File: config.mk
export PLATFORM = asap7
export DESIGN_NAME = led_pattern_sequencer
export DESIGN_NICKNAME = d
export VERILOG_FILES = /design/src/rtl/led_pattern_sequencer.sv
export SDC_FILE = /design/constraint.sdc
export NUM_CORES = 1
export LEC_CHECK = 0
export CORE_UTILIZATION = 59
export CORNER = WC
export DETAILED_ROUTE_END_ITERATION = 8
export DONT_BUFFER_PORTS = 1
export PLACE_DENSITY_LB_ADDON = 0.12
export RECOVER_POWER = 50
export SLEW_MARGIN = 40
export SYNTH_ARGS = -nofsm -noshare
export SYNTH_HDL_FRONTEND = slang
export SYNTH_SLANG_ARGS = --single-unit
File: constraint.sdc
# times in ps, capacitances in fF
create_clock -name clk -period 600 [get_ports clk]
set_clock_uncertainty 10 [all_clocks]
set_input_delay 30 -clock clk [delete_from_list [all_inputs] [get_ports clk]]
set_output_delay 30 -clock clk [all_outputs]
set_load 0.5 [all_outputs]
File: src/rtl/led_pattern_sequencer.sv
// rtl/led_pattern_sequencer.sv - prescaled read-side controller for the left/right LED pattern ROMs
// Steps WAIT -> FETCH -> CAPT once per tick and latches the selected ROM word onto the LEDs.
module led_pattern_sequencer #(
   parameter int unsigned TICK_DIV  = 50000000,
   parameter int unsigned DIV_W     = 26,
   parameter int unsigned ADDR_LAST = 4095
) (
   input  logic        clk,
   input  logic        resetn,
   input  logic        run,
   input  logic        dir,
   input  logic        restart,
   output logic        rom_en,
   output logic [11:0] rom_addr,
   output logic        rom_sel,
   input  logic [3:0]  rom_data_l,
   input  logic [3:0]  rom_data_r,
   output logic [3:0]  led,
   output logic        step
);

   typedef enum logic [1:0] {IDLE, WAIT, FETCH, CAPT} state_t;

   localparam logic [DIV_W-1:0] PRESC_LAST = DIV_W'(TICK_DIV - 1);
   localparam logic [11:0]      ADDR_END   = 12'(ADDR_LAST);

   state_t           state_q, state_d;
   logic [DIV_W-1:0] presc_q, presc_d;
   logic [11:0]      addr_q, addr_d;
   logic [3:0]       led_q, led_d;
   logic             rom_en_q, rom_sel_q, rom_sel_d, step_q;
   logic             pend_q, pend_d;

   always_comb begin
      state_d   = state_q;
      presc_d   = presc_q;
      addr_d    = addr_q;
      led_d     = led_q;
      rom_sel_d = rom_sel_q;
      pend_d    = pend_q;
      case (state_q)
         IDLE: begin
            if (restart) addr_d = 12'd0;
            if (run) begin
               state_d = WAIT;
               presc_d = '0;
            end
         end
         WAIT: begin
            if (restart) addr_d = 12'd0;
            if (!run) begin
               state_d = IDLE;
               presc_d = '0;
            end else if (presc_q == PRESC_LAST) begin
               state_d   = FETCH;
               presc_d   = '0;
               rom_sel_d = dir;
            end else begin
               presc_d = presc_q + 1'b1;
            end
         end
         FETCH: begin
            // A restart seen mid-read is deferred so the read finishes on the old address.
            pend_d  = restart;
            state_d = CAPT;
         end
         CAPT: begin
            led_d   = rom_sel_q ? rom_data_r : rom_data_l;
            addr_d  = (restart || pend_q || addr_q == ADDR_END) ? 12'd0 : addr_q + 12'd1;
            pend_d  = 1'b0;
            state_d = run ? WAIT : IDLE;
         end
         default: state_d = IDLE;
      endcase
   end

   always_ff @(posedge clk) begin
      if (!resetn) begin
         state_q   <= IDLE;
         presc_q   <= '0;
         addr_q    <= 12'd0;
         led_q     <= 4'h0;
         rom_en_q  <= 1'b0;
         rom_sel_q <= 1'b0;
         step_q    <= 1'b0;
         pend_q    <= 1'b0;
      end else begin
         state_q   <= state_d;
         presc_q   <= presc_d;
         addr_q    <= addr_d;
         led_q     <= led_d;
         rom_en_q  <= (state_d == FETCH);
         rom_sel_q <= rom_sel_d;
         step_q    <= (state_q == CAPT);
         pend_q    <= pend_d;
      end
   end

   assign rom_en   = rom_en_q;
   assign rom_addr = addr_q;
   assign rom_sel  = rom_sel_q;
   assign led      = led_q;
   assign step     = step_q;

endmodule

==> impl_metrics.py, run 1 <==
metrics = {
    "run_status": {
        "run_status": "finished clean",
    },
    "worst_setup_path": {
        "worstPathArrival_ps": 531,
        "crit_path_end_kind": "flop",
        "required_ps": 654,
        "r2r_slack_ps": 123,
        "ff2ff_path_depth": 5,
        "reg2reg_to": "presc_q[15]",
        "r2r-start": "presc_q[0]",
        "critPathKind": "flop to flop",
        "startpoint_type": "flop",
        "worst-path-max-fanout": 18,
    },
    "yosys": {
        "synth_compound_area_share_pct": 16.8,
        "yosysUniqueCellTypes": 29,
        "synth-xor-area-share_pct": 4.43,
        "ys_ff_latch": 48,
        "synth_top_area_share_pct": 38.6,
        "yosysMostFrequentCell": "DFFHQNx1",
        "yosys_warnings": 1,
        "synth_area_um2": 36.2,
        "yosys.area_share.simple_pct": 31.6,
        "synth_ff_type": "DFFHQNx1",
        "yosys-top-cells-count": "DFFHQNx1, INVx1, AND2x2, AND3x1",
        "synth_comb_area_leader": "simple AND/OR/NAND/NOR gates",
        "synth.largest_area_cell": "DFFHQNx1",
        "avgSynthCellArea_um2": 0.125,
        "ys_top_cells_by_area": "DFFHQNx1, AND2x2, AND3x1, INVx1, AO21x1",
        "synth_cells": 290,
        "synthAdderAreaFrac_pct": 0,
        "syn-num-nets": 303,
        "synthArstFlopShare_pct": 0,
        "synth_seq_area_share_pct": 38.6,
    },
    "finish": {
        "final_cells": 352,
        "drive_above_1_share_pct": 32.8,
        "nets": 308,
        "design_area_um2": 38.6,
        "fill_cells": 322,
        "diodes": 0,
        "syn_to_final_growth_pct": 6.52,
    },
    "routing": {
        "vias": 2453,
        "vias_per_cell": 6.97,
        "dr.pass1.iters": 3,
        "drt-initial-drc-count": 52,
        "ant_nets": 0,
        "post_drt_wl_per_cell_um": 1.63,
        "routed_wl_um": 573,
        "drc": 0,
    },
    "min_path": {
        "hold_class": "primary input to flop",
        "worstHoldStart": "resetn",
        "hold_depth": 3,
        "hold_end": "rom_addr[0]",
    },
    "global_routing": {
        "grt_pass1_vias": 2283,
        "grt_usage_pct": 7.42,
        "overflow": 0,
        "grt_max_degree": 26,
        "grt_pass1_wl_um": 975,
    },
    "floorplan": {
        "dieArea_um2": 96.7,
        "ioPinCount": 32,
        "initial_core_util_pct": 61.6,
        "dieHeight_um": 9.83,
        "core-area_um2": 58.8,
        "row_count": 28,
        "fp.dieW_um": 9.83,
    },
    "power": {
        "p_per_area_mw_per_mm2": 3310,
        "total_leakage_power_uw": 0.489,
        "irDropWorstVdd_mv": 1.35,
    },
    "placement": {
        "io_buffers": 0,
        "dp_hpwl_um": 395,
        "place_congestion": 0.530,
        "dpl.cell_count": 327,
        "placed_area_um2": 36.3,
    },
    "sta": {
        "slew_viol_final": 0,
        "min_period_over_period_pct": 79.5,
        "setup-violations-final": 0,
        "finalHoldViolCount": 0,
        "rsz0062_at_grt": "no",
        "slew-limit-headroom_pct": 59.8,
        "tightest_slew_ps": 129,
        "min_period_ps": 477,
        "final.setup.tns_ps": 0,
        "clock.fmax_ghz": 2.10,
    },
    "clocking": {
        "clock_latency_ps": 85,
        "post-cts-setup-buffer-count": 0,
        "clk_path_buf_depth": 2,
        "clk_pin_slew_ps": 68,
        "cts_root_buf": "BUFx2",
        "cts.sinks": 48,
        "cts_max_level": 2,
        "cts_tree": "built",
        "numCtsBuffers": 5,
    },
    "run": {
        "drv_cap": 0,
    },
}
==> cell families after synthesis <==
| logic type | Yosys count |
|---|---|
| DFF | 48 |
| buffers and inverters | 55 |
| xor gates and xnor gates | 10 |
| and+or+nand+nor | 120 |
| AOI/OAI and AO/OA | 57 |
==> metrics by stage <==
| step | util (%) | hold slack (ps) | power, µW | setup slack [ps] |
|---|---|---|---|---|
| after floorplan | - | 56.9 | 81.9 | 158 |
| after global placement | 61.8 | 24.4 | 82.0 | 138 |
| after detailed placement | 61.8 | 25.1 | 82.0 | 136 |
| after CTS | 65.6 | 6.00 | 128 | 124 |
| after global routing | 65.6 | 3.00 | 130 | 113 |
| final | 65.6 | 5.46 | 128 | 123 |
==> power breakdown <==
group	internal [µW]	total, µW	leakage [µW]	switching [µW]
logic	2.76	5.84	0.352	2.73
registers	74.2	74.6	0.120	0.291
clock network	23.4	47.0	0.0174	23.6
total	100	128	0.489	26.6
==> layout by cell type (no fill, tap or decap), drive strengths merged <==
cell type / synthesis / routed
AOI21: 1 / 1
NOR2: 9 / 9
OR4: 17 / 17
BUF: 20 / 26
AO32: 3 / 3
AND5: 7 / 7
OA211: 8 / 8
DFFHQN: 48 / 48
OA21: 10 / 10
AO21: 22 / 22
XNOR2: 3 / 3
NOR3: 2 / 2
INV: 35 / 35
AND2: 23 / 23
OAI21: 11 / 11
OR5: 6 / 6
AND3: 18 / 18
OR3: 13 / 13
AO22: 1 / 1
OR2: 8 / 8
AO211: 1 / 1
AND4: 6 / 6
XOR2: 7 / 7
NAND2: 11 / 11
==> area by class of cell <==
cell class / count / area, µm² / share of cell area (%)
flip-flops and latches: 48 / 14.0 / 36.3
clock buffers: 8 / 0.991 / 2.57
inverters: 35 / 1.53 / 3.97
well taps: 56 / 1.63 / 4.23
repair buffers: 18 / 1.31 / 3.40
multi-input cells: 187 / 19.1 / 49.5
==> critical path: stages, from the launching register on <==
cell and delay [ps]:
DFFHQNx1 116, OR4x1 79, AO211x2 73, OR5x1 90, XOR2x2 55, AND2x2 28
==> registers in the layout, indices dropped and copies added, names as in the netlist <==
register and flops:
led 4, state_q 2, presc_q 26, rom_addr 12, step 1, pend_q 1, rom_sel 1, rom_en 1
==> metal layers <==
layer  GRT usage, %  vias up  wire length, µm
M3             14.8      111              283
M7                0        -                0
M5             2.39        0               20
M1                -     1015                -
M4             2.04       26               43
M6                0        0                0
M2             16.9     1301              225
==> timing repair <==
| item | 4_1_cts | 5_1_grt |
|---|---|---|
| hold buffers | 17 | 0 |
| endpoints found under the hold margin | 17 | 0 |
| gates resized for setup | 0 | 0 |
==> worst max path at each step <==
stage / from / slack, ps / to
3_5_place_dp: presc_q[8] / 136 / presc_q[1]
5_1_grt: presc_q[0] / 113 / presc_q[15]
4_1_cts: presc_q[0] / 124 / presc_q[15]
6_report: presc_q[0] / 123 / presc_q[15]
2_1_floorplan: rom_addr[2] / 158 / rom_addr[9]
3_3_place_gp: presc_q[8] / 138 / presc_q[1]
Note: power is estimated with default switching activity, not from simulation.
==> inputs of run 2 (changes only) <==
--- a/config.mk
+++ b/config.mk
@@ -5,7 +5,7 @@
 export SDC_FILE = /design/constraint.sdc
 export NUM_CORES = 1
 export LEC_CHECK = 0
-export CORE_UTILIZATION = 59
+export CORE_UTILIZATION = 57
 export CORNER = WC
 export DETAILED_ROUTE_END_ITERATION = 8
 export DONT_BUFFER_PORTS = 1
==> constraint.sdc (replaced) <==
# times in ps, capacitances in fF
create_clock -name clk -period 383 [get_ports clk]
set_clock_uncertainty 10 [all_clocks]
set_input_delay 19.15 -clock clk [delete_from_list [all_inputs] [get_ports clk]]
set_output_delay 19.15 -clock clk [all_outputs]
set_load 0.5 [all_outputs]
==> run 2 against run 1 <==
The flow now finishes with violations (negative setup slack). Utilization grew 8.3 points. Worst setup slack lost 160 ps. Register-to-register slack lost 160 ps. Highest routed layer unchanged.
==> impl_metrics.py, run 2 (synthesis gave the netlist of run 1 again) <==
metrics = {
    "finish": {
        "syn_to_final_growth_pct": 26.9,
        "multi_input_area_um2": 20.1,
        "largest-register": "presc_q",
        "nets": 386,
        "fill_cells": 315,
        "final_cell_mix": "BUFx2, DFFHQNx1, INVx1",
        "utilization_pct": 74.0,
        "drive_above_1_share_pct": 48.1,
        "final_common_cell": "BUFx2",
        "largest_register_ffs": 26,
        "seqCellArea_um2": 14.0,
        "design_area_um2": 46.0,
        "diodes": 0,
        "final_cells": 432,
    },
    "global_routing": {
        "grt_pass1_vias": 2742,
        "grt_max_degree": 16,
        "overflow": 0,
        "grt_pass1_wl_um": 1190,
        "grt_usage_pct": 9.20,
    },
    "routing": {
        "drt-initial-drc-count": 50,
        "vias": 2852,
        "post_drt_wl_per_cell_um": 1.68,
        "drc": 0,
        "dr.pass1.iters": 2,
        "routed_wl_um": 725,
        "vias_per_cell": 6.60,
        "ant_nets": 0,
    },
    "clocking": {
        "cts_tree": "built",
        "cts_max_level": 2,
        "clk_path_buf_depth": 2,
        "cts_root_buf": "BUFx2",
        "cts.sinks": 48,
        "clock_latency_ps": 86,
        "clk_pin_slew_ps": 69,
        "numCtsBuffers": 5,
    },
    "sta": {
        "finalWorstSetupSlack_ps": -31.8,
        "tightest_slew_ps": 102,
        "min_period_over_period_pct": 108,
        "rsz0062_at_grt": "yes",
        "slew_viol_final": 0,
        "clock.fmax_ghz": 2.41,
        "slew-limit-headroom_pct": 68.0,
        "setup-violations-final": 36,
        "min_period_ps": 415,
        "finalHoldViolCount": 0,
    },
    "power": {
        "internal_power_uw": 164,
        "power_frac_comb_pct": 6.2,
        "total_leakage_power_uw": 0.658,
        "irDropWorstVdd_mv": 2.16,
        "power_uw": 209,
        "swShare_pct": 21.2,
        "seqPwrFrac_pct": 56.0,
        "switchingPower_uw": 44.2,
        "p_per_area_mw_per_mm2": 4540,
        "power_frac_clock_pct": 37.8,
    },
    "floorplan": {
        "ioPinCount": 32,
        "initial_core_util_pct": 58.3,
        "row_count": 29,
        "core-area_um2": 62.2,
        "fp.dieW_um": 9.97,
        "dieArea_um2": 99.4,
        "dieHeight_um": 9.97,
    },
    "run": {
        "drv_cap": 0,
    },
    "run_status": {
        "run_status": "complete, but fails checks",
        "violations": "negative setup slack",
    },
    "worst_setup_path": {
        "startpoint_type": "flop",
        "crit_path_end_kind": "flop",
        "worstPathArrival_ps": 471,
        "required_ps": 439,
        "critPathKind": "flop to flop",
        "worst-path-max-fanout": 7,
    },
    "placement": {
        "dpl.cell_count": 387,
        "io_buffers": 0,
        "place_ws_ps": -27.6,
        "dp_hpwl_um": 486,
        "place_congestion": 0.552,
        "placed_area_um2": 41.3,
    },
    "min_path": {
        "hold_class": "primary input to flop",
    },
}
[run 2: cell types whose count changed in the layout (fill, tap and decap cells not counted), sizes merged]
cell,previous run,this run
AO211,1,2
OA211,8,9
BUF,26,101
INV,35,36
[run 2: cell type report]
type / count / area share (%)
clock inverter: 1 / 0.159
clock buffer: 7 / 2.19
inverter: 35 / 3.36
tap: 58 / 3.68
sequential: 48 / 30.5
multi-input combinational: 189 / 43.8
timing repair buffer: 94 / 16.4
[run 2: what timing repair did]
item                                    4_1_cts  5_1_grt
setup buffers                                 7        6
endpoints found under the setup margin       35       37
hold endpoints to repair                     48        1
hold buffers                                 19        1
cloned                                        4        0
gates resized for setup                      20        6
pin swaps                                    22       12
[run 2: path summary, 6_finish.rpt]
| kind | slack (ps) | startpoint | cells past startpoint | endpoint |
|---|---|---|---|---|
| setup reg to reg | -32 | presc_q[9] | 5 | presc_q[15] |
| hold / removal | 13 | rom_data_l[2] | 4 | led[2] |
| setup / recovery | -32 | presc_q[9] | 5 | presc_q[15] |
| hold reg to reg | 91 | pend_q | 2 | pend_q |
[run 2: worst max-delay path, stage by stage (launching register included)]
cell and delay (ps):
DFFHQNx1 102, OR4x1 77, OR2x6 50, OR5x1 75
XOR2x2 54, AND2x2 27
[run 2: stage by stage]
stage | TNS (ps) | hold WS [ps]
final | -729 | 13.0
after global routing | -1145 | 6.16
after CTS | -698 | 1.49
after detailed placement | -483 | 14.0
after global placement | -431 | 13.9
after floorplan | -1126 | 48.4
[run 2: power groups by stage]
stage | Combinational, µW | Clock (µW) | Sequential [µW]
global placement | 7.68 | 0 | 122
CTS | 12.2 | 79.2 | 117
detailed placement | 7.75 | 0 | 122
floorplan | 6.50 | 0 | 122
global route | 13.6 | 82.7 | 117
finish | 13.0 | 78.9 | 117
[run 2: metal layers]
layer  routed length [µm]  vias up  share of wire [%]  global-route usage (%)
M5                     24        0                3.3                    2.78
M6                      0        0                  0                       0
M3                    381      146                 53                    20.2
M1                      -     1177                  -                       -
M7                      0        -                  0                       0
M4                     59       28                8.1                    3.04
M2                    259     1501                 36                    18.4
==> inputs of run 3 (changes only) <==
--- a/config.mk
+++ b/config.mk
@@ -5,6 +5,7 @@
 export SDC_FILE = /design/constraint.sdc
 export NUM_CORES = 1
 export LEC_CHECK = 0
+export CORE_ASPECT_RATIO = 1.5
 export CORE_UTILIZATION = 57
 export CORNER = WC
 export DETAILED_ROUTE_END_ITERATION = 8
==> run 3 against run 2 <==
The flow still finishes with violations (negative setup slack). Largest cell class unchanged. Utilization increased by 1.3 points. Register-to-register slack got worse by 8 ps. Die area increased by 0.65%. Worst hold slack improved by 0.73 ps. Worst setup slack got worse by 8.1 ps. Critical endpoint is now presc_q[18]. Critical path depth increased by 1. Cell count increased by 3.5%. Combinational power about the same. Design area increased by 0.29%.
==> impl_metrics.py, run 3 (synthesis gave the netlist of run 1 again) <==
metrics = {
    "finish": {
        "diodes": 0,
        "design_area_um2": 46.1,
        "final_common_cell": "BUFx2",
        "syn_to_final_growth_pct": 27.3,
        "largest-register": "presc_q",
        "multi_input_area_um2": 20.1,
        "final_cell_mix": "BUFx2, DFFHQNx1, INVx1",
        "drive_above_1_share_pct": 49.3,
        "largest_register_ffs": 26,
        "seqCellArea_um2": 14.0,
        "nets": 389,
        "fill_cells": 362,
    },
    "min_path": {
        "hold_class": "primary input to flop",
    },
    "routing": {
        "ant_nets": 0,
        "dr.pass1.iters": 3,
        "routed_wl_um": 746,
        "vias": 2829,
        "post_drt_wl_per_cell_um": 1.67,
        "drt-initial-drc-count": 29,
        "drc": 0,
        "vias_per_cell": 6.33,
    },
    "worst_setup_path": {
        "worst-path-max-fanout": 4,
        "critPathKind": "flop to flop",
        "required_ps": 439,
        "crit_path_top_delay_cell": "DFFHQNx1",
        "slowest_delay_ps": 102,
        "worstPathArrival_ps": 479,
        "critical_path.cell_chain": "OR4x1 -> BUFx3 -> OR3x1 -> OR3x1 -> XNOR2x2 -> AND2x2",
        "startpoint_type": "flop",
        "crit_path_end_kind": "flop",
        "crit_path_frequent_cell": "OR3x1",
    },
    "sta": {
        "tightest_slew_ps": 104,
        "rsz0062_at_grt": "yes",
        "min_period_ps": 423,
        "min_period_over_period_pct": 110,
        "finalHoldViolCount": 0,
        "slew_viol_final": 0,
        "setup-violations-final": 37,
        "finalWorstSetupSlack_ps": -39.9,
        "slew-limit-headroom_pct": 67.5,
        "clock.fmax_ghz": 2.36,
    },
    "global_routing": {
        "grt_usage_pct": 9.61,
        "grt_max_degree": 18,
        "grt_pass1_wl_um": 1210,
        "overflow": 0,
        "grt_pass1_vias": 2904,
    },
    "power": {
        "total_leakage_power_uw": 0.649,
        "seqPwrFrac_pct": 62.0,
        "internal_power_uw": 145,
        "switchingPower_uw": 42.7,
        "power_frac_comb_pct": 6.8,
        "p_per_area_mw_per_mm2": 4080,
        "swShare_pct": 22.7,
        "power_frac_clock_pct": 31.2,
        "irDropWorstVdd_mv": 1.49,
        "power_uw": 188,
    },
    "placement": {
        "placed_area_um2": 42.0,
        "place_ws_ps": -34.7,
        "place_congestion": 0.537,
        "dp_hpwl_um": 526,
        "io_buffers": 0,
    },
    "clocking": {
        "clk_path_buf_depth": 2,
        "clk_pin_slew_ps": 67,
        "cts_max_level": 2,
        "cts.sinks": 48,
        "clock_latency_ps": 86,
        "cts_root_buf": "BUFx2",
        "cts_tree": "built",
        "numCtsBuffers": 5,
    },
    "run_status": {
        "run_status": "complete, but fails checks",
        "violations": "negative setup slack",
    },
    "run": {
        "drv_cap": 0,
    },
    "floorplan": {
        "ioPinCount": 32,
        "core-area_um2": 61.2,
        "dieHeight_um": 11.8,
        "dieArea_um2": 100,
        "row_count": 35,
        "fp.dieW_um": 8.51,
        "initial_core_util_pct": 59.1,
    },
}
[run 3: cell count changes in the layout (fill, tap and decap cells not counted), sizes merged]
cell / change
BUF: +3
[run 3: path summary, 6_finish.rpt]
| check | start | end | slack [ps] | cells after the start |
|---|---|---|---|---|
| setup / recovery | presc_q[8] | presc_q[18] | -40 | 6 |
| hold / removal | rom_data_l[0] | led[0] | 14 | 4 |
| setup reg to reg | presc_q[8] | presc_q[18] | -40 | 6 |
| hold reg to reg | pend_q | pend_q | 94 | 2 |
[run 3: timing repair]
item | in CTS | in global routing
setup buffers | 9 | 5
endpoints found under the setup margin | 36 | 37
pin swaps | 18 | 11
resized for setup | 12 | 5
hold buffers | 19 | 2
endpoints found under the hold margin | 48 | 3
cloned | 3 | 0
[run 3: through the flow]
step	std cells	hold slack (ps)	TNS (ps)	util, %
global placement	403	13.5	-429	68.7
floorplan	290	48.4	-1126	-
detailed placement	403	13.8	-435	68.7
global route	447	6.06	-1139	75.3
finish	447	13.7	-864	75.3
CTS	441	0.389	-747	74.2
[run 3: area by class of cell]
| class | count | area share (%) |
|---|---|---|
| multi-input cells | 189 | 43.5 |
| clock buffers | 7 | 1.39 |
| inverters | 35 | 3.38 |
| flip-flops and latches | 48 | 30.4 |
| clock inverters | 1 | 0.158 |
| well taps | 70 | 4.43 |
| repair buffers | 97 | 16.7 |
[run 3: routing by layer]
layer / vias up / global-route usage, % / routed length, µm
M1: 1183 / - / -
M3: 122 / 24.2 / 441
M5: 0 / 3.55 / 31
M4: 33 / 2.50 / 47
M2: 1491 / 15.5 / 225
M7: - / 0 / 0
M6: 0 / 0 / 0
[run 3: worst max-delay path: cells and delay by family, from the launching register on]
kind | cells | cell delay, ps
and+or+nand+nor | 4 | 203
xor gates and xnor gates | 1 | 50
DFF | 1 | 102
buffers and inverters | 1 | 37
[run 3: power by group through the flow]
stage          registers [µW]  clock network [µW]  logic [µW]
3_3_place_gp              122                   0        7.81
3_5_place_dp              122                   0        7.85
4_1_cts                   117                59.0        11.8
2_1_floorplan             122                   0        6.50
5_1_grt                   117                62.6        13.3
6_report                  117                58.8        12.8
